<file path="src/rtl/wf68k30l_pkg.sv">
// Shared types and constants for the wf68k30l core.
// Function codes, exception vectors and prefetch queue helpers.
package wf68k30l_pkg;

  localparam logic [2:0] FC_USER_PROG  = 3'b010;
  localparam logic [2:0] FC_SUPER_PROG = 3'b110;
  localparam logic [7:0] VEC_ADDR_ERROR = 8'd3;

  typedef enum logic [1:0] {
    IDLE,
    REQ,
    DISCARD,
    HALT
  } pfq_state_t;

  // Circular pointer advance; depth is at most 16 words.
  function automatic logic [4:0] pfq_wrap(
    input logic [4:0] p,
    input logic [2:0] n,
    input logic [4:0] depth
  );
    logic [5:0] s;
    s = {1'b0, p} + 6'(n);
    if (s >= {1'b0, depth}) s = s - {1'b0, depth};
    return s[4:0];
  endfunction

endpackage

</file>
<file path="src/rtl/wf68k30l_pfq_ram.sv">
// Prefetch queue storage: 16-bit word plus bus-error tag per entry.
// Two write ports for a longword and a three-word read window.
module wf68k30l_pfq_ram
  import wf68k30l_pkg::*;
#(
  parameter int DEPTH_W = 8,
  parameter int AW = $clog2(DEPTH_W)
) (
  input  logic          clk,
  input  logic          we_hi,
  input  logic [AW-1:0] adr_hi,
  input  logic [16:0]   din_hi,
  input  logic          we_lo,
  input  logic [AW-1:0] adr_lo,
  input  logic [16:0]   din_lo,
  input  logic [AW-1:0] rd_ptr,
  output logic [16:0]   rd0,
  output logic [16:0]   rd1,
  output logic [16:0]   rd2
);

  logic [16:0] mem [DEPTH_W];
  logic [AW-1:0] p1, p2;

  always_ff @(posedge clk) begin
    if (we_hi) mem[adr_hi] <= din_hi;
    if (we_lo) mem[adr_lo] <= din_lo;
  end

  always_comb begin
    p1 = AW'(pfq_wrap(5'(rd_ptr), 3'd1, 5'(DEPTH_W)));
    p2 = AW'(pfq_wrap(5'(rd_ptr), 3'd2, 5'(DEPTH_W)));
    rd0 = mem[rd_ptr];
    rd1 = mem[p1];
    rd2 = mem[p2];
  end

endmodule

</file>
<file path="src/rtl/wf68k30l_prefetch_queue.sv">
// Instruction prefetch queue feeding the opcode decoder.
// Longword fetches are split into tagged words; redirects flush the queue.
module wf68k30l_prefetch_queue
  import wf68k30l_pkg::*;
#(
  parameter int          DEPTH_W  = 8,
  parameter logic [31:0] RESET_PC = 32'h0
) (
  input  logic        CLK,
  input  logic        RESET,
  input  logic        FLUSH,
  input  logic [31:0] FLUSH_PC,
  input  logic        SBIT,
  output logic        FETCH_REQ,
  output logic [31:0] FETCH_ADR,
  output logic [2:0]  FETCH_FC,
  input  logic        FETCH_ACK,
  input  logic [31:0] FETCH_DATA,
  input  logic        FETCH_BERR,
  output logic [15:0] OPWORD,
  output logic [15:0] EXT_WORD1,
  output logic [15:0] EXT_WORD2,
  output logic [1:0]  WORDS_VALID,
  output logic [2:0]  WORD_BERR,
  output logic        ADR_ERR,
  input  logic [1:0]  CONSUME
);

  localparam int AW = $clog2(DEPTH_W);
  localparam int CW = AW + 1;
  localparam logic [CW-1:0] DEPTH = CW'(DEPTH_W);

  pfq_state_t    state, state_n;
  logic [31:0]   fetch_adr, fetch_adr_n;
  logic [31:0]   pend_adr, pend_adr_n;
  logic [2:0]    fc, fc_n;
  logic          skip, skip_n;
  logic          adr_err, adr_err_n;
  logic [CW-1:0] count, count_n;
  logic [AW-1:0] rd_ptr, rd_ptr_n;
  logic [AW-1:0] wr_ptr, wr_ptr_n;

  logic [1:0]    wv, pop;
  logic [CW-1:0] after_pop, count_ack, wr_cnt;
  logic          can_fetch;
  logic          we_hi, we_lo;
  logic [AW-1:0] adr_lo;
  logic [16:0]   rd0, rd1, rd2;
  logic [2:0]    fc_new;
  logic [31:0]   flush_adr;

  wf68k30l_pfq_ram #(
    .DEPTH_W(DEPTH_W),
    .AW     (AW)
  ) u_ram (
    .clk   (CLK),
    .we_hi (we_hi),
    .adr_hi(wr_ptr),
    .din_hi({FETCH_BERR, FETCH_DATA[31:16]}),
    .we_lo (we_lo),
    .adr_lo(adr_lo),
    .din_lo({FETCH_BERR, FETCH_DATA[15:0]}),
    .rd_ptr(rd_ptr),
    .rd0   (rd0),
    .rd1   (rd1),
    .rd2   (rd2)
  );

  always_comb begin
    wv = (count >= CW'(3)) ? 2'd3 : count[1:0];
    pop = (CONSUME > wv) ? wv : CONSUME;
    after_pop = count - CW'(pop);
    wr_cnt = skip ? CW'(1) : CW'(2);
    count_ack = after_pop + wr_cnt;
    can_fetch = (DEPTH - after_pop) >= wr_cnt;
    fc_new = SBIT ? FC_SUPER_PROG : FC_USER_PROG;
    flush_adr = {FLUSH_PC[31:2], 2'b00};
    adr_lo = skip ? wr_ptr
                  : AW'(pfq_wrap(5'(wr_ptr), 3'd1, 5'(DEPTH_W)));
  end

  always_comb begin
    state_n = state;
    fetch_adr_n = fetch_adr;
    pend_adr_n = pend_adr;
    fc_n = fc;
    skip_n = skip;
    adr_err_n = adr_err;
    count_n = after_pop;
    rd_ptr_n = AW'(pfq_wrap(5'(rd_ptr), 3'(pop), 5'(DEPTH_W)));
    wr_ptr_n = wr_ptr;
    we_hi = 1'b0;
    we_lo = 1'b0;
    unique case (state)
      IDLE: begin
        if (can_fetch) begin
          state_n = REQ;
          fc_n = fc_new;
        end
      end
      REQ: begin
        if (FETCH_ACK) begin
          we_hi = !skip;
          we_lo = 1'b1;
          count_n = count_ack;
          wr_ptr_n = AW'(pfq_wrap(5'(wr_ptr), 3'(wr_cnt),
                                  5'(DEPTH_W)));
          fetch_adr_n = fetch_adr + 32'd4;
          skip_n = 1'b0;
          if (FETCH_BERR) begin
            state_n = HALT;
          end else if ((DEPTH - count_ack) >= CW'(2)) begin
            state_n = REQ;
            fc_n = fc_new;
          end else begin
            state_n = IDLE;
          end
        end
      end
      DISCARD: begin
        if (FETCH_ACK) begin
          fetch_adr_n = pend_adr;
          state_n = adr_err ? HALT : REQ;
          fc_n = fc_new;
        end
      end
      HALT: begin
        state_n = HALT;
      end
    endcase
    // Redirect wins over pops and returning fetch data.
    if (FLUSH) begin
      we_hi = 1'b0;
      we_lo = 1'b0;
      count_n = '0;
      rd_ptr_n = '0;
      wr_ptr_n = '0;
      skip_n = FLUSH_PC[1];
      adr_err_n = FLUSH_PC[0];
      if ((state == REQ || state == DISCARD) && !FETCH_ACK) begin
        fetch_adr_n = fetch_adr;
        pend_adr_n = flush_adr;
        state_n = DISCARD;
      end else begin
        fetch_adr_n = flush_adr;
        state_n = FLUSH_PC[0] ? HALT : REQ;
        fc_n = fc_new;
      end
    end
  end

  always_ff @(posedge CLK or posedge RESET) begin
    if (RESET) begin
      state <= IDLE;
      fetch_adr <= {RESET_PC[31:2], 2'b00};
      pend_adr <= {RESET_PC[31:2], 2'b00};
      fc <= FC_SUPER_PROG;
      skip <= RESET_PC[1];
      adr_err <= 1'b0;
      count <= '0;
      rd_ptr <= '0;
      wr_ptr <= '0;
    end else begin
      state <= state_n;
      fetch_adr <= fetch_adr_n;
      pend_adr <= pend_adr_n;
      fc <= fc_n;
      skip <= skip_n;
      adr_err <= adr_err_n;
      count <= count_n;
      rd_ptr <= rd_ptr_n;
      wr_ptr <= wr_ptr_n;
    end
  end

  always_comb begin
    FETCH_REQ = (state == REQ) || (state == DISCARD);
    FETCH_ADR = fetch_adr;
    FETCH_FC = fc;
    ADR_ERR = adr_err;
    WORDS_VALID = wv;
    OPWORD = (wv >= 2'd1) ? rd0[15:0] : 16'h0000;
    EXT_WORD1 = (wv >= 2'd2) ? rd1[15:0] : 16'h0000;
    EXT_WORD2 = (wv == 2'd3) ? rd2[15:0] : 16'h0000;
    WORD_BERR = {(wv == 2'd3) && rd2[16],
                 (wv >= 2'd2) && rd1[16],
                 (wv >= 2'd1) && rd0[16]};
  end

  // Decoder must never pop more than it was shown.
  assert property (@(posedge CLK) disable iff (RESET)
    CONSUME <= wv);

endmodule

</file>
<file path="config.mk">
export PLATFORM = asap7
export DESIGN_NAME = wf68k30l_prefetch_queue
export DESIGN_NICKNAME = d
export VERILOG_FILES = /design/src/rtl/wf68k30l_pkg.sv /design/src/rtl/wf68k30l_pfq_ram.sv /design/src/rtl/wf68k30l_prefetch_queue.sv
export SDC_FILE = /design/constraint.sdc
export NUM_CORES = 1
export LEC_CHECK = 0
export BUFFER_PORTS_ARGS = -buffer_cell BUFx2_ASAP7_75t_R
export CAP_MARGIN = 20
export CORE_ASPECT_RATIO = 0.7
export CORE_UTILIZATION = 50
export CORNER = BC
export DETAILED_ROUTE_END_ITERATION = 12
export GPL_ROUTABILITY_DRIVEN = 0
export HOLD_SLACK_MARGIN = 15.0
export PLACE_DENSITY = 0.71
export SLEW_MARGIN = 20
export SYNTH_ARGS = -nofsm -noshare
export SYNTH_HDL_FRONTEND = slang
export SYNTH_SLANG_ARGS = --single-unit
</file>
<file path="constraint.sdc">
# times in ps, capacitances in fF
create_clock -name CLK -period 300 [get_ports CLK]
set_input_delay 15 -clock CLK [delete_from_list [all_inputs] [get_ports CLK]]
set_output_delay 15 -clock CLK [all_outputs]
set_load 0.5 [all_outputs]
</file>
# Word level (Yosys, flattened, before mapping)
# Memory sizes are Yosys's and may differ from the RTL's.
# Cells that the tools add are included.
dict set report word_totals {
  regBits 79
  latch_bits 0
  ramBits 136
  romBits 0
  wordCells 115
  mem_count 1
}
# name words width rd rd_ports_with_merged_regs wr line
set memory_table {}
lappend memory_table {u_ram.mem 8 17 3 0 2 wf68k30l_pfq_ram.sv:22} ;# logic [16:0] mem [DEPTH_W];
dict set report classes {
  addsub 15
  n_mul 0
  div 0
  magnitude_cmp 11
  n_eq_ne 8
  shifts 0
  muxes 56
  n_bitwise 0
  n_reduce_logical 15
}
# operator count
set ops {}
lappend ops {{$mux 32} 4}
lappend ops {{$pmux 32 s2} 1}
lappend ops {{$mux 3} 18}
lappend ops {{$mux 16} 3}
lappend ops {{$add 32x3->32 const B} 1}
lappend ops {{$mux 2} 11}
lappend ops {{$ge 4x4->1 const B} 5}
lappend ops {{$sub 3x1->3 const B} 5}
lappend ops {{$mux 1} 14}
lappend ops {{$mux 4} 3}
lappend ops {{$ne 3x3->1 const B} 3}
lappend ops {{$pmux 3 s3} 1}
lappend ops {{$add 3x1->4 const B} 2}
lappend ops {{$add 3x2->4} 2}
lappend ops {{$ge 4x2->1 const B} 2}
lappend ops {{$pmux 2 s4} 1}
lappend ops {{$sub 4x4->4 const A} 2}
lappend ops {{$eq 2x2->1 const B} 3}
lappend ops {{$add 3x2->4 const B} 1}
lappend ops {{$add 4x2->4} 1}
lappend ops {{$ge 4x2->1} 1}
lappend ops {{$logic_and 1x1->1} 4}
lappend ops {{$reduce_and 2->1} 2}
lappend ops {{$reduce_and 4->1} 1}
lappend ops {{12 further kinds} 14}

# Longest topological paths before layout
# Gate-level depths: netlist of the first run.
dict set report depth {
  word_depth 14
  ltp_mapped 10
  ltp_nobuf 8
}

# By module
# From an unflattened synthesis of the first run, not the netlist that was laid out.
dict set report unflattened {
  hier_cells 1910
  area_unflattened_um2 232.128
}
# module n_inst cells_per_inst area_each_um2 seq_area_each_um2
set by_module_without_submodules {}
lappend by_module_without_submodules {wf68k30l_pfq_ram 1 1297 152.478 39.658}
lappend by_module_without_submodules {wf68k30l_prefetch_queue 1 613 79.651 29.189}

# Worst setup path before layout of the first run
# Ideal clock, no wire load.
dict set report synth_path {
  path_type {reg2reg}
  start {reg fetch_adr[2] (netlist: FETCH_ADR[2])}
  end {reg fetch_adr[19] (netlist: FETCH_ADR[19])}
  setup_time_ps 5.2
  arrival_time_ps 276.4
  t_required_ps 294.8
  path_slack_ps 18.4
  stages_incl_launch_ff 9
  n_path_buf 1
  period_less_slack_ps 281.6
  cell_sequence {DFFASRHQNx1 OR5x1 OR4x1 BUFx6f OR4x2 OR4x1 OA211x2 OA211x2 AO21x2}
}
dict set report synth_via {
  elab_chain_cells 4
}
# element line
set synth_lines {}
lappend synth_lines {{start, declared} wf68k30l_prefetch_queue.sv:34} ;# logic [31:0] fetch_adr, fetch_adr_n;
lappend synth_lines {{start signal, assigned} wf68k30l_prefetch_queue.sv:155} ;# fetch_adr <= {RESET_PC[31:2], 2'b00};
lappend synth_lines {{start signal, assigned} wf68k30l_prefetch_queue.sv:165} ;# fetch_adr <= fetch_adr_n;
lappend synth_lines {{$add 32x3->32} wf68k30l_prefetch_queue.sv:108} ;# fetch_adr_n = fetch_adr + 32'd4;
lappend synth_lines {{$mux 32} wf68k30l_prefetch_queue.sv:102} ;# if (FETCH_ACK) begin
lappend synth_lines {{$pmux 32 s2} wf68k30l_prefetch_queue.sv:94} ;# unique case (state)
lappend synth_lines {{$mux 32} wf68k30l_prefetch_queue.sv:132} ;# if (FLUSH) begin
# Every way passes these cells. The select of a mux whose other input is x is not followed.
# A chain may end at the register's enable or synchronous reset.

# Worst setup path in the final report of the first run
dict set report layout_path {
  start {reg rd_ptr[0]}
  end {out EXT_WORD1[5]}
}
dict set report layout_via {
  elab_chain_cells 5
  word_cells_on_any_way 6
  classes_between {2 x add/sub; 1 x order compare; 2 x mux; 1 x memory}
}
# element line
set layout_lines {}
lappend layout_lines {{start, declared} wf68k30l_prefetch_queue.sv:40} ;# logic [AW-1:0] rd_ptr, rd_ptr_n;
lappend layout_lines {{start signal, assigned} wf68k30l_prefetch_queue.sv:171} ;# rd_ptr <= rd_ptr_n;
lappend layout_lines {{$add 3x1->4 *} wf68k30l_pkg.sv:23} ;# s = {1'b0, p} + 6'(n);
lappend layout_lines {{$ge 4x4->1 or $sub 3x1->3 (tied branches)} wf68k30l_pkg.sv:24} ;# if (s >= {1'b0, depth}) s = s - {1'b0, depth};
lappend layout_lines {{$mux 3 *} wf68k30l_pkg.sv:24}
lappend layout_lines {{$mem_v2 8x17 *} n/a}
lappend layout_lines {{$mux 16 *} wf68k30l_prefetch_queue.sv:183} ;# EXT_WORD1 = (wv >= 2'd2) ? rd1[15:0] : 16'h0000;
lappend layout_lines {{end, declared} wf68k30l_prefetch_queue.sv:21} ;# output logic [15:0] EXT_WORD1,
# Mark *: on every way between the ends. The rest lies on a longest branch, timed or not.

==> Implementation_results.wiki, run 1 <==
{| class="wikitable"
! Metric !! Value
|-
| Outcome || completed
|-
| Final count of hold timing violations || 0
|-
| Placed standard-cell area || 228 um2
|-
| Kind of critical path || flip-flop to primary output
|-
| CP max FO || 29
|-
| Global router's overall resource usage || 0.146
|-
| Detailed-route via count || 19500
|-
| Post-route DRC || 0
|-
| Delay of the slowest cell on the worst path || 54 ps
|-
| Internal || 3210 uW
|-
| Highest clock rate || 3370 MHz
|-
| Final worst-path cycle share || 0.988
|-
| Setup slack of the most critical reg-to-reg path || 7 ps
|-
| Overall power after layout || 4750 uW
|-
| Clock tree root driver cell || BUFx8_ASAP7_75t_R
|-
| Initial DRC Count || 485
|-
| Total power per unit cell area || 18300 nW/um2
|-
| Final worst clock skew || 5.72 ps
|-
| Number of cell instances on the worst register-to-register path || 7
|-
| Ys async rst share || 0.362
|-
| Die H || 19.4 um
|-
| Endpoint of the worst hold path || u_ram.mem[5][16]
|-
| Std-Cell Rows || 63
|-
| Clock tree sinks || 213
|-
| Synthesis-stage register bit count || 213
|-
| Buffers added on ports || 159
|-
| Synthesis Warnings || 1
|-
| Sequential-to-total area share from yosys stat || 0.320
|-
| Total count of max-transition violations in the final report || 0
|-
| 1st-pass router iterations || 5
|-
| Post-synthesis to final-layout area growth || 20.8%
|-
| Finished Core Util || 0.617
|-
| Overflow left after global routing || 0
|-
| Ordered list of cells on the worst path || BUFx3 > INVx2 > BUFx6f > OA211x2 > OR3x1 > AND3x1 > BUFx2
|-
| Worst VDD drop || 7.63 mV
|-
| Portion of total power attributed to the clock network || 0.182
|-
| Net total in the final layout || 2355
|-
| Worst hold margin || 15.6 ps
|-
| CTS HTree Levels || 1
|-
| Setup crit start kind || flip-flop
|-
| Total wirelength of the detailed-routed design || 6.47 mm
|-
| Share of power burned in registers || 0.388
|-
| Io pins || 162
|-
| Effective utilization at floorplan || 0.511
|-
| Cell Area, Synth || 215 um2
|-
| Floorplan Core Area || 421 um2
|-
| Buffer levels on the longest clock path || 3
|-
| Hold Crit Class || input port to flip-flop
|-
| Net Sw Frac || 0.324
|-
| Gate power share || 0.430
|-
| Via count of the first global-routing pass || 16800
|-
| Post-synthesis average cell area || 0.121 um2
|-
| TritonCTS clock tree || built
|-
| Number of instances in the synthesized netlist || 1779
|-
| Start point of the critical path || rd_ptr[0]
|-
| Number of buffers created by CTS || 13
|-
| Crit Reg-Reg Startpoint || FETCH_ADR[5]
|-
| Overall die width || 26.8 um
|-
| Startpoint of the worst hold path || FETCH_BERR
|-
| Global-route wire length before repair || 9.47 mm
|-
| Req. time, crit path || 285 ps
|-
| Critical path's slowest cell || DFFASRHQNx1_ASAP7_75t_R
|-
| Critical path arrival || 281 ps
|-
| Antenna Violating Nets Remaining || 0
|-
| Clock transition time at the flip-flop clock pins of the worst setup and hold paths || 16 ps
|-
| Static Leak || 0.169 uW
|-
| Maximum number of pins on one net before global-route repair || 59
|-
| Synth cell types || 44
|-
| Critical Path Sink Type || primary output
|-
| Final routed wire length divided by cell count || 2.68 um
|-
| Relative slew slack || 0.592
|-
| Max_cap viols || 0
|-
| Die Area || 518 um2
|-
| Setup-failing EPs final || 0
|-
| Worst slew pin tran || 131 ps
|-
| Endpoint of the most critical register-to-register path || FETCH_ADR[29]
|-
| Fraction of final layout cells sized beyond drive strength 1 || 0.477
|-
| Antenna diode instance count || 0
|-
| Clock latency of the later-clocked register in the worst-skew pair || 63 ps
|-
| WHS Path Cells || 6
|-
| Post-detailed-route via-to-cell ratio || 8.10
|-
| Final critical delay including setup and external delays || 296 ps
|-
| Post-DP HPWL || 4.27 mm
|-
| Setup repair after global routing missed its margin || true
|-
| NetSw || 1540 uW
|-
| Most frequently used flop master after synthesis || DFFHQNx1_ASAP7_75t_R
|-
| Post-route standard cell area excluding fillers || 260 um2
|}
-- cells by family (layout without fill, tap and decap cells) --
kind of cell,Yosys count,after routing,share of synthesized area
flip-flops,213,213,0.320
adder cells (fa/ha/maj),2,2,0.00156
other,2,79,0.000407
AND/OR/NAND/NOR,524,524,0.217
XOR/XNOR,25,25,0.0187
buffers and inverters,351,783,0.0933
AO/OA/AOI/OAI,662,662,0.349
-- worst max-delay path, delay by kind of cell, from the launching register on --
family	cells	cell delay, ps
flops	1	54
compound gates	1	36
buf+inv	4	77
simple gates	2	40
-- power by group through the flow --
stage               combinational, uW  clock, uW  sequential, uW
floorplan                        1540          0            1840
global placement                 1800          0            1860
detailed placement               1820          0            1870
CTS                              2000        862            1840
global route                     2110        891            1860
finish                           2040        864            1840
-- flip-flops by register name (all words and copies together) (netlist names), 2 cells and up --
register	count
wr_ptr	3
FETCH_ADR	30
state	2
FETCH_FC	3
count	4
rd_ptr	3
u_ram.mem	136
pend_adr	30
-- layout make-up --
cell class | count | area, um2
Clock buffer | 19 | 4.96
Clock inverter | 2 | 0.190
Fill cell | 2219 | 161
Inverter | 192 | 8.43
Multi-Input combinational cell | 1213 | 126
Sequential cell | 213 | 68.8
Tap cell | 126 | 3.67
Tie cell | 79 | 3.46
Timing Repair Buffer | 570 | 44.0
-- metrics by stage --
step | setup TNS [ps] | cells | setup slack (ps)
finish | 0 | 2414 | 3.58
global route | -7.09 | 2414 | -1.93
CTS | 0 | 2406 | 0.493
detailed placement | 0 | 2037 | 16.7
global placement | 0 | 2037 | 20.6
floorplan | 0 | 1856 | 18.4
-- synth_stat cells, types with 2 or more instances --
master,number,area [um2]
XOR2x2_ASAP7_75t_R,2,0.321
NOR3x1_ASAP7_75t_R,4,0.642
OR3x1_ASAP7_75t_R,85,7.44
OR4x1_ASAP7_75t_R,12,1.22
NOR2x1_ASAP7_75t_R,41,3.59
OR5x1_ASAP7_75t_R,3,0.350
DFFASRHQNx1_ASAP7_75t_R,77,29.2
AOI22x1_ASAP7_75t_R,13,1.90
BUFx2_ASAP7_75t_R,157,11.4
INVx1_ASAP7_75t_R,192,8.40
OAI22x1_ASAP7_75t_R,9,1.31
DFFHQNx1_ASAP7_75t_R,136,39.7
AOI21x1_ASAP7_75t_R,33,3.85
AO21x1_ASAP7_75t_R,89,7.79
NAND2x1_ASAP7_75t_R,259,22.7
OR2x2_ASAP7_75t_R,37,3.24
AND3x1_ASAP7_75t_R,42,3.67
AO22x1_ASAP7_75t_R,61,8.00
OA21x2_ASAP7_75t_R,222,22.7
OA211x2_ASAP7_75t_R,155,18.1
AND4x1_ASAP7_75t_R,3,0.306
AO221x1_ASAP7_75t_R,22,3.21
OA222x2_ASAP7_75t_R,16,2.80
XNOR2x2_ASAP7_75t_R,22,3.53
OA22x2_ASAP7_75t_R,4,0.583
AND2x2_ASAP7_75t_R,33,2.89
NAND3x1_ASAP7_75t_R,2,0.321
AND5x1_ASAP7_75t_R,2,0.233
OAI21x1_ASAP7_75t_R,31,3.62
-- placed cells by master (no fill, tap or decap), types with 43 or more instances in the layout --
cell type,n
AO21x1_ASAP7_75t_R,89
AO22x1_ASAP7_75t_R,61
BUFx2_ASAP7_75t_R,510
BUFx3_ASAP7_75t_R,43
DFFASRHQNx1_ASAP7_75t_R,77
DFFHQNx1_ASAP7_75t_R,136
INVx1_ASAP7_75t_R,190
NAND2x1_ASAP7_75t_R,258
OA211x2_ASAP7_75t_R,155
OA21x2_ASAP7_75t_R,222
OR3x1_ASAP7_75t_R,85
TIEHIx1_ASAP7_75t_R,77
-- repair_timing --
action	CTS	global route
endpoints found under the setup margin	7	27
hold buffers	348	1
gates resized for setup	4	7
pin swaps	0	4
hold endpoints to repair	245	1
setup buffers	0	6
cloned	0	1
-- layer usage --
layer	wire (um)	track usage
M3	2770	0.261
M7	1	0.000331
M4	1100	0.0543
M2	2430	0.381
M6	25	0.00279
M5	146	0.0205
-- worst max path at each step --
stage,endpoint
finish,EXT_WORD1[5]
global route,EXT_WORD1[8]
CTS,OPWORD[10]
detailed placement,FETCH_ADR[29]
global placement,FETCH_ADR[29]
floorplan,FETCH_ADR[19]
Power figures use the tool's default switching activity.
==> run 2, diff against run 1 <==
--- a/config.mk
+++ b/config.mk
@@ -5,6 +5,7 @@
 export SDC_FILE = /design/constraint.sdc
 export NUM_CORES = 1
 export LEC_CHECK = 0
+export ABC_AREA = 1
 export BUFFER_PORTS_ARGS = -buffer_cell BUFx2_ASAP7_75t_R
 export CAP_MARGIN = 20
 export CORE_ASPECT_RATIO = 0.7
==> Implementation_results.wiki, run 2 <==
{| class="wikitable"
! Metric !! Value
|-
| Outcome || completed
|-
| Fill cells || 2084
|-
| TritonCTS clock tree || built
|-
| Number of buffers created by CTS || 13
|-
| Worst hold margin || 16.9 ps
|-
| Overall die width || 26.5 um
|-
| Std-Cell Rows || 63
|-
| Final worst-path cycle share || 0.996
|-
| Synthesis-stage register bit count || 213
|-
| Global router's overall resource usage || 0.151
|-
| Number of buffers and inverters on the critical path || 4
|-
| Critical path arrival || 284 ps
|-
| Setup repair after global routing missed its margin || true
|-
| Clock tree root driver cell || BUFx8_ASAP7_75t_R
|-
| Cell Area, Synth || 210 um2
|-
| Final routed wire length divided by cell count || 2.78 um
|-
| Final critical delay including setup and external delays || 299 ps
|-
| Highest clock rate || 3350 MHz
|-
| Setup crit start kind || flip-flop
|-
| Library cell with the largest summed area after synthesis || DFFHQNx1_ASAP7_75t_R
|-
| Share of the synthesized area in the top cell type || 0.189
|-
| Most common cell after layout, fill and taps aside || BUFx2_ASAP7_75t_R
|-
| Net total in the final layout || 2283
|-
| Hold Crit Class || input port to flip-flop
|-
| Global-route wire length before repair || 9.56 mm
|-
| Total instance count after detailed placement || 1966
|-
| Buffers added on ports || 159
|-
| Leading post-synthesis cells by cell area || DFFHQNx1_ASAP7_75t_R 19%, DFFASRHQNx1_ASAP7_75t_R 14%, AO21x1_ASAP7_75t_R 13%
|-
| Post-synthesis to final-layout area growth || 22.8%
|-
| Overflow left after global routing || 0
|-
| Post-DP HPWL || 4.54 mm
|-
| Antenna diode instance count || 0
|-
| Die Area || 506 um2
|-
| Total count of max-transition violations in the final report || 0
|-
| Clock latency of the later-clocked register in the worst-skew pair || 64 ps
|-
| Commonest cells in the netlist || 303 x AO21x1_ASAP7_75t_R, 150 x INVx1_ASAP7_75t_R, 136 x DFFHQNx1_ASAP7_75t_R
|-
| Via count of the first global-routing pass || 16700
|-
| Setup-failing EPs final || 0
|-
| Antenna Violating Nets Remaining || 0
|-
| Clock transition time at the flip-flop clock pins of the worst setup and hold paths || 19 ps
|-
| Number of flip-flops under the largest register name || 136
|-
| Static Leak || 0.153 uW
|-
| Ys async rst share || 0.362
|-
| Top-count cell post-synth || AO21x1_ASAP7_75t_R
|-
| Buffer levels on the longest clock path || 3
|-
| Req. time, crit path || 285 ps
|-
| Maximum number of pins on one net before global-route repair || 88
|-
| Number of instances in the synthesized netlist || 1653
|-
| Detailed-route via count || 19200
|-
| Delay of the slowest cell on the worst path || 54 ps
|-
| Final count of hold timing violations || 0
|-
| Relative slew slack || 0.603
|-
| Kind of critical path || flip-flop to primary output
|-
| Critical Path Sink Type || primary output
|-
| Finished Core Util || 0.620
|-
| CTS HTree Levels || 1
|-
| Initial DRC Count || 495
|-
| Sequential-to-total area share from yosys stat || 0.329
|-
| Max_cap viols || 0
|-
| Most frequently used flop master after synthesis || DFFHQNx1_ASAP7_75t_R
|-
| Post-synthesis average cell area || 0.127 um2
|-
| Synth cell types || 42
|-
| Crit path max-delay family || simple AND/OR/NAND/NOR gates
|-
| Multi-input combinational cell area || 124 um2
|-
| Worst VDD drop || 12.2 mV
|-
| Worst slew pin tran || 127 ps
|-
| CP max FO || 20
|-
| Critical path's slowest cell || DFFASRHQNx1_ASAP7_75t_R
|-
| Die H || 19.1 um
|-
| Io pins || 162
|-
| Fraction of final layout cells sized beyond drive strength 1 || 0.421
|-
| Total wirelength of the detailed-routed design || 6.52 mm
|-
| Final cell count without fillers || 2342
|-
| Post-route DRC || 0
|-
| Clock tree sinks || 213
|-
| Total power per unit cell area || 27500 nW/um2
|-
| Sequential Area || 68.8 um2
|-
| Leading cell types in the layout, fill and taps excluded || 504 x BUFx2_ASAP7_75t_R, 303 x AO21x1_ASAP7_75t_R, 143 x INVx1_ASAP7_75t_R
|-
| Post-detailed-route via-to-cell ratio || 8.18
|-
| 1st-pass router iterations || 5
|-
| Final worst clock skew || 6.82 ps
|-
| Floorplan Core Area || 415 um2
|-
| Synthesis Warnings || 1
|-
| Effective utilization at floorplan || 0.505
|-
| Most flop-heavy register || u_ram.mem
|-
| Ordered list of cells on the worst path || INVx2 > NOR2x1 > INVx1 > BUFx6f > AND2x2 > OR4x1 > OA211x2 > BUFx2
|}
-- run 2: cell type report --
| type | count | area share |
|---|---|---|
| inverter | 160 | 0.0284 |
| tap | 126 | 0.0143 |
| tie | 79 | 0.0134 |
| multi-input combinational | 1158 | 0.483 |
| timing repair buffer | 585 | 0.174 |
| clock buffer | 17 | 0.0163 |
| clock inverter | 4 | 0.00238 |
| sequential | 213 | 0.268 |
-- run 2: cells by family (layout without fill, tap and decap cells) --
group	Yosys count	count (layout)	synth area share
xor gates and xnor gates	13	13	0.00995
adders and majority gates	1	1	0.000974
other	2	79	0.000418
DFF	213	213	0.329
buffers and inverters	280	766	0.0778
and+or+nand+nor	377	377	0.165
AOI/OAI and AO/OA	767	767	0.417
-- run 2: layer usage --
layer  vias up  wire, um  GRT usage
M6           0        19    0.00415
M4         222      1320     0.0891
M5           2       193     0.0250
M1        6888         -          -
M2       10200      2250      0.365
M7           -         0          0
M3        1846      2740      0.263
-- run 2: power breakdown --
| part | leakage [uW] | switching, uW | internal, uW | total (uW) |
|---|---|---|---|---|
| logic | 0.120 | 2010 | 2110 | 4130 |
| clock network | 0.00443 | 405 | 393 | 797 |
| registers | 0.0286 | 428 | 1720 | 2150 |
| total | 0.153 | 2850 | 4230 | 7070 |
-- run 2: final timing paths --
path	from	end	slack [ps]	cells past startpoint
min in group asynchronous	RESET	FETCH_FC[2]	27	8
worst max-delay path	rd_ptr[1]	EXT_WORD1[1]	1	8
worst min register to register	u_ram.mem[2][10]	u_ram.mem[2][10]	38	1
worst min-delay path	SBIT	FETCH_FC[2]	17	7
max in group asynchronous	RESET	FETCH_ADR[5]	191	9
worst max register to register	state[0]	u_ram.mem[6][10]	8	9
-- run 2: worst register-to-register path, stage delays in order, from the launching register on --
cell	delay, ps
DFFASRHQNx1_ASAP7_75t_R	62
NOR2x2_ASAP7_75t_R	17
AND3x1_ASAP7_75t_R	37
AND2x2_ASAP7_75t_R	27
AND3x1_ASAP7_75t_R	24
BUFx3_ASAP7_75t_R	32
AO21x1_ASAP7_75t_R	44
BUFx2_ASAP7_75t_R	13
AO22x1_ASAP7_75t_R	15
BUFx2_ASAP7_75t_R	14
-- run 2: metrics by stage --
step	instance area [um2]	total power, uW	worst slack [ps]	TNS, ps
final	257	7070	1.28	0
after global routing	257	7250	-3.89	-10.9
after CTS	256	6980	0.158	0
after detailed placement	226	5990	19.0	0
after global placement	226	5950	22.8	0
after floorplan	213	5140	38.5	0
-- run 2: repair_timing --
action,in CTS,in global routing
hold buffers,345,0
gates resized for setup,8,12
endpoints found under the hold margin,248,0
setup endpoints to repair,51,48
pin swaps,0,3
setup buffers,3,7
==> run 3, diff against run 2 <==
--- a/config.mk
+++ b/config.mk
@@ -8,7 +8,7 @@
 export ABC_AREA = 1
 export BUFFER_PORTS_ARGS = -buffer_cell BUFx2_ASAP7_75t_R
 export CAP_MARGIN = 20
-export CORE_ASPECT_RATIO = 0.7
+export CORE_ASPECT_RATIO = 0.5
 export CORE_UTILIZATION = 50
 export CORNER = BC
 export DETAILED_ROUTE_END_ITERATION = 12
==> Implementation_results.wiki, run 3 (synthesis results as in run 2) <==
{| class="wikitable"
! Metric !! Value
|-
| Buffer levels on the longest clock path || 3
|-
| CTS HTree Levels || 1
|-
| Global-route wire length before repair || 9.30 mm
|-
| Post-DP HPWL || 4.06 mm
|-
| Portion of total power attributed to the clock network || 0.111
|-
| Outcome || complete, but fails checks
|-
| Routed wire length on M4 || 998 um
|-
| Initial DRC Count || 414
|-
| Kind of critical path || flip-flop to primary output
|-
| Total wirelength of the detailed-routed design || 6.27 mm
|-
| Io pins || 162
|-
| Req. time, crit path || 285 ps
|-
| Number of flip-flops under the largest register name || 136
|-
| Static Leak || 0.154 uW
|-
| Worst slew pin tran || 159 ps
|-
| Placed standard-cell area || 226 um2
|-
| 1st-pass router iterations || 5
|-
| Detailed-route via count || 19000
|-
| Violations in the final reports || setup timing
|-
| Overflow left after global routing || 0
|-
| CP max FO || 57
|-
| Maximum number of pins on one net before global-route repair || 66
|-
| Clock tree root driver cell || BUFx8_ASAP7_75t_R
|-
| Total instance count after detailed placement || 1969
|-
| Overall power after layout || 7110 uW
|-
| TritonCTS clock tree || built
|-
| Worst VDD drop || 9.15 mV
|-
| Fill cells || 2206
|-
| Via count of the first global-routing pass || 17200
|-
| Antenna Violating Nets Remaining || 0
|-
| NetSw || 2810 uW
|-
| Setup repair after global routing missed its margin || true
|-
| Setup Slack @ Placement || 13.9 ps
|-
| Setup-failing EPs final || 6
|-
| Die Area || 510 um2
|-
| Final critical delay including setup and external delays || 307 ps
|-
| Net Sw Frac || 0.396
|-
| Total power per unit cell area || 27400 nW/um2
|-
| Fraction of final layout cells sized beyond drive strength 1 || 0.426
|-
| Antenna diode instance count || 0
|-
| Relative slew slack || 0.504
|-
| Post-route DRC || 0
|-
| Number of buffers created by CTS || 13
|-
| Overall die width || 30.9 um
|-
| Clock latency of the later-clocked register in the worst-skew pair || 63 ps
|-
| Finished Core Util || 0.627
|-
| Most common cell after layout, fill and taps aside || BUFx2_ASAP7_75t_R
|-
| Final count of hold timing violations || 0
|-
| Post-route standard cell area excluding fillers || 259 um2
|-
| Internal || 4300 uW
|-
| Share of power burned in registers || 0.302
|-
| Std-Cell Rows || 53
|-
| Clock tree sinks || 213
|-
| Final cell count without fillers || 2363
|-
| Post-synthesis to final-layout area growth || 23.7%
|-
| Global router's overall resource usage || 0.144
|-
| M3 routed WL || 2.99 mm
|-
| Setup crit start kind || flip-flop
|-
| Hold Crit Class || input port to flip-flop
|-
| Critical Path Sink Type || primary output
|-
| Net total in the final layout || 2299
|-
| Final worst-path cycle share || 1.02
|-
| Final worst clock skew || 5.36 ps
|-
| Leading cell types in the layout, fill and taps excluded || 511 x BUFx2_ASAP7_75t_R, 303 x AO21x1_ASAP7_75t_R, 143 x INVx1_ASAP7_75t_R
|-
| Most flop-heavy register || u_ram.mem
|-
| Final routed wire length divided by cell count || 2.65 um
|-
| Total count of max-transition violations in the final report || 0
|-
| Die H || 16.5 um
|-
| Floorplan Core Area || 413 um2
|-
| Max_cap viols || 0
|-
| Buffers added on ports || 159
|-
| Post-detailed-route via-to-cell ratio || 8.05
|-
| Effective utilization at floorplan || 0.507
|-
| Clock transition time at the flip-flop clock pins of the worst setup and hold paths || 15 ps
|-
| Highest clock rate || 3260 MHz
|-
| Gate power share || 0.587
|-
| Slack of the critical path || -6.73 ps
|-
| Critical path arrival || 292 ps
|-
| Detailed-routing wirelength on M2 || 2.08 mm
|}
[run 3: repair_timing]
| action | CTS | global route |
|---|---|---|
| setup endpoints to repair | 26 | 30 |
| pin swaps | 1 | 6 |
| hold endpoints to repair | 256 | 0 |
| setup buffers | 6 | 17 |
| resized for setup | 15 | 18 |
| hold buffers | 351 | 0 |
| gates cloned | 0 | 2 |
[run 3: stage by stage]
stage                     TNS, ps  hold slack (ps)
after floorplan                 0             17.8
after global placement          0             30.7
after detailed placement        0             30.8
after CTS                       0             15.0
after global routing        -13.2             15.1
final                       -26.9             17.5
[run 3: power by group through the flow]
stage / Combinational, uW / Clock, uW / Sequential (uW)
CTS: 4010 / 788 / 2150
finish: 4170 / 792 / 2140
floorplan: 3020 / 0 / 2120
detailed placement: 3760 / 0 / 2180
global route: 4310 / 815 / 2170
global placement: 3750 / 0 / 2180
[run 3: final cells by class]
type                    count  area (um2)  area share
multi-input cells        1158         125       0.481
flip-flops and latches    213        68.8       0.266
repair buffers            601        46.6       0.180
inverters                 160        7.30      0.0282
clock buffers              18        4.29      0.0165
well taps                 133        3.88      0.0150
tie cells                  79        3.46      0.0133
clock inverters             1       0.190    0.000732
[run 3: final timing paths]
kind,from,cells past startpoint,slack (ps),end
worst max-delay path,rd_ptr[0],6,-7,OPWORD[15]
worst min-delay path,FETCH_DATA[7],6,17,u_ram.mem[7][7]
worst max register to register,state[0],11,12,u_ram.mem[5][11]
worst min register to register,u_ram.mem[3][11],1,37,u_ram.mem[3][11]
max in group asynchronous,RESET,7,206,FETCH_ADR[28]
min in group asynchronous,RESET,6,23,FETCH_ADR[11]
[run 3: critical path, cell delays in order (launching register included)]
cell and delay (ps):
DFFASRHQNx1_ASAP7_75t_R 54, BUFx4f_ASAP7_75t_R 35, AND2x2_ASAP7_75t_R 35, AO21x1_ASAP7_75t_R 20, OA22x2_ASAP7_75t_R 21, AOI21x1_ASAP7_75t_R 12, BUFx2_ASAP7_75t_R 17
[run 3: routing by layer]
metal,part of all wire,track usage
M2,0.33,0.331
M3,0.48,0.303
M4,0.16,0.0417
M5,0.032,0.0255
M6,0,0
M7,0,0
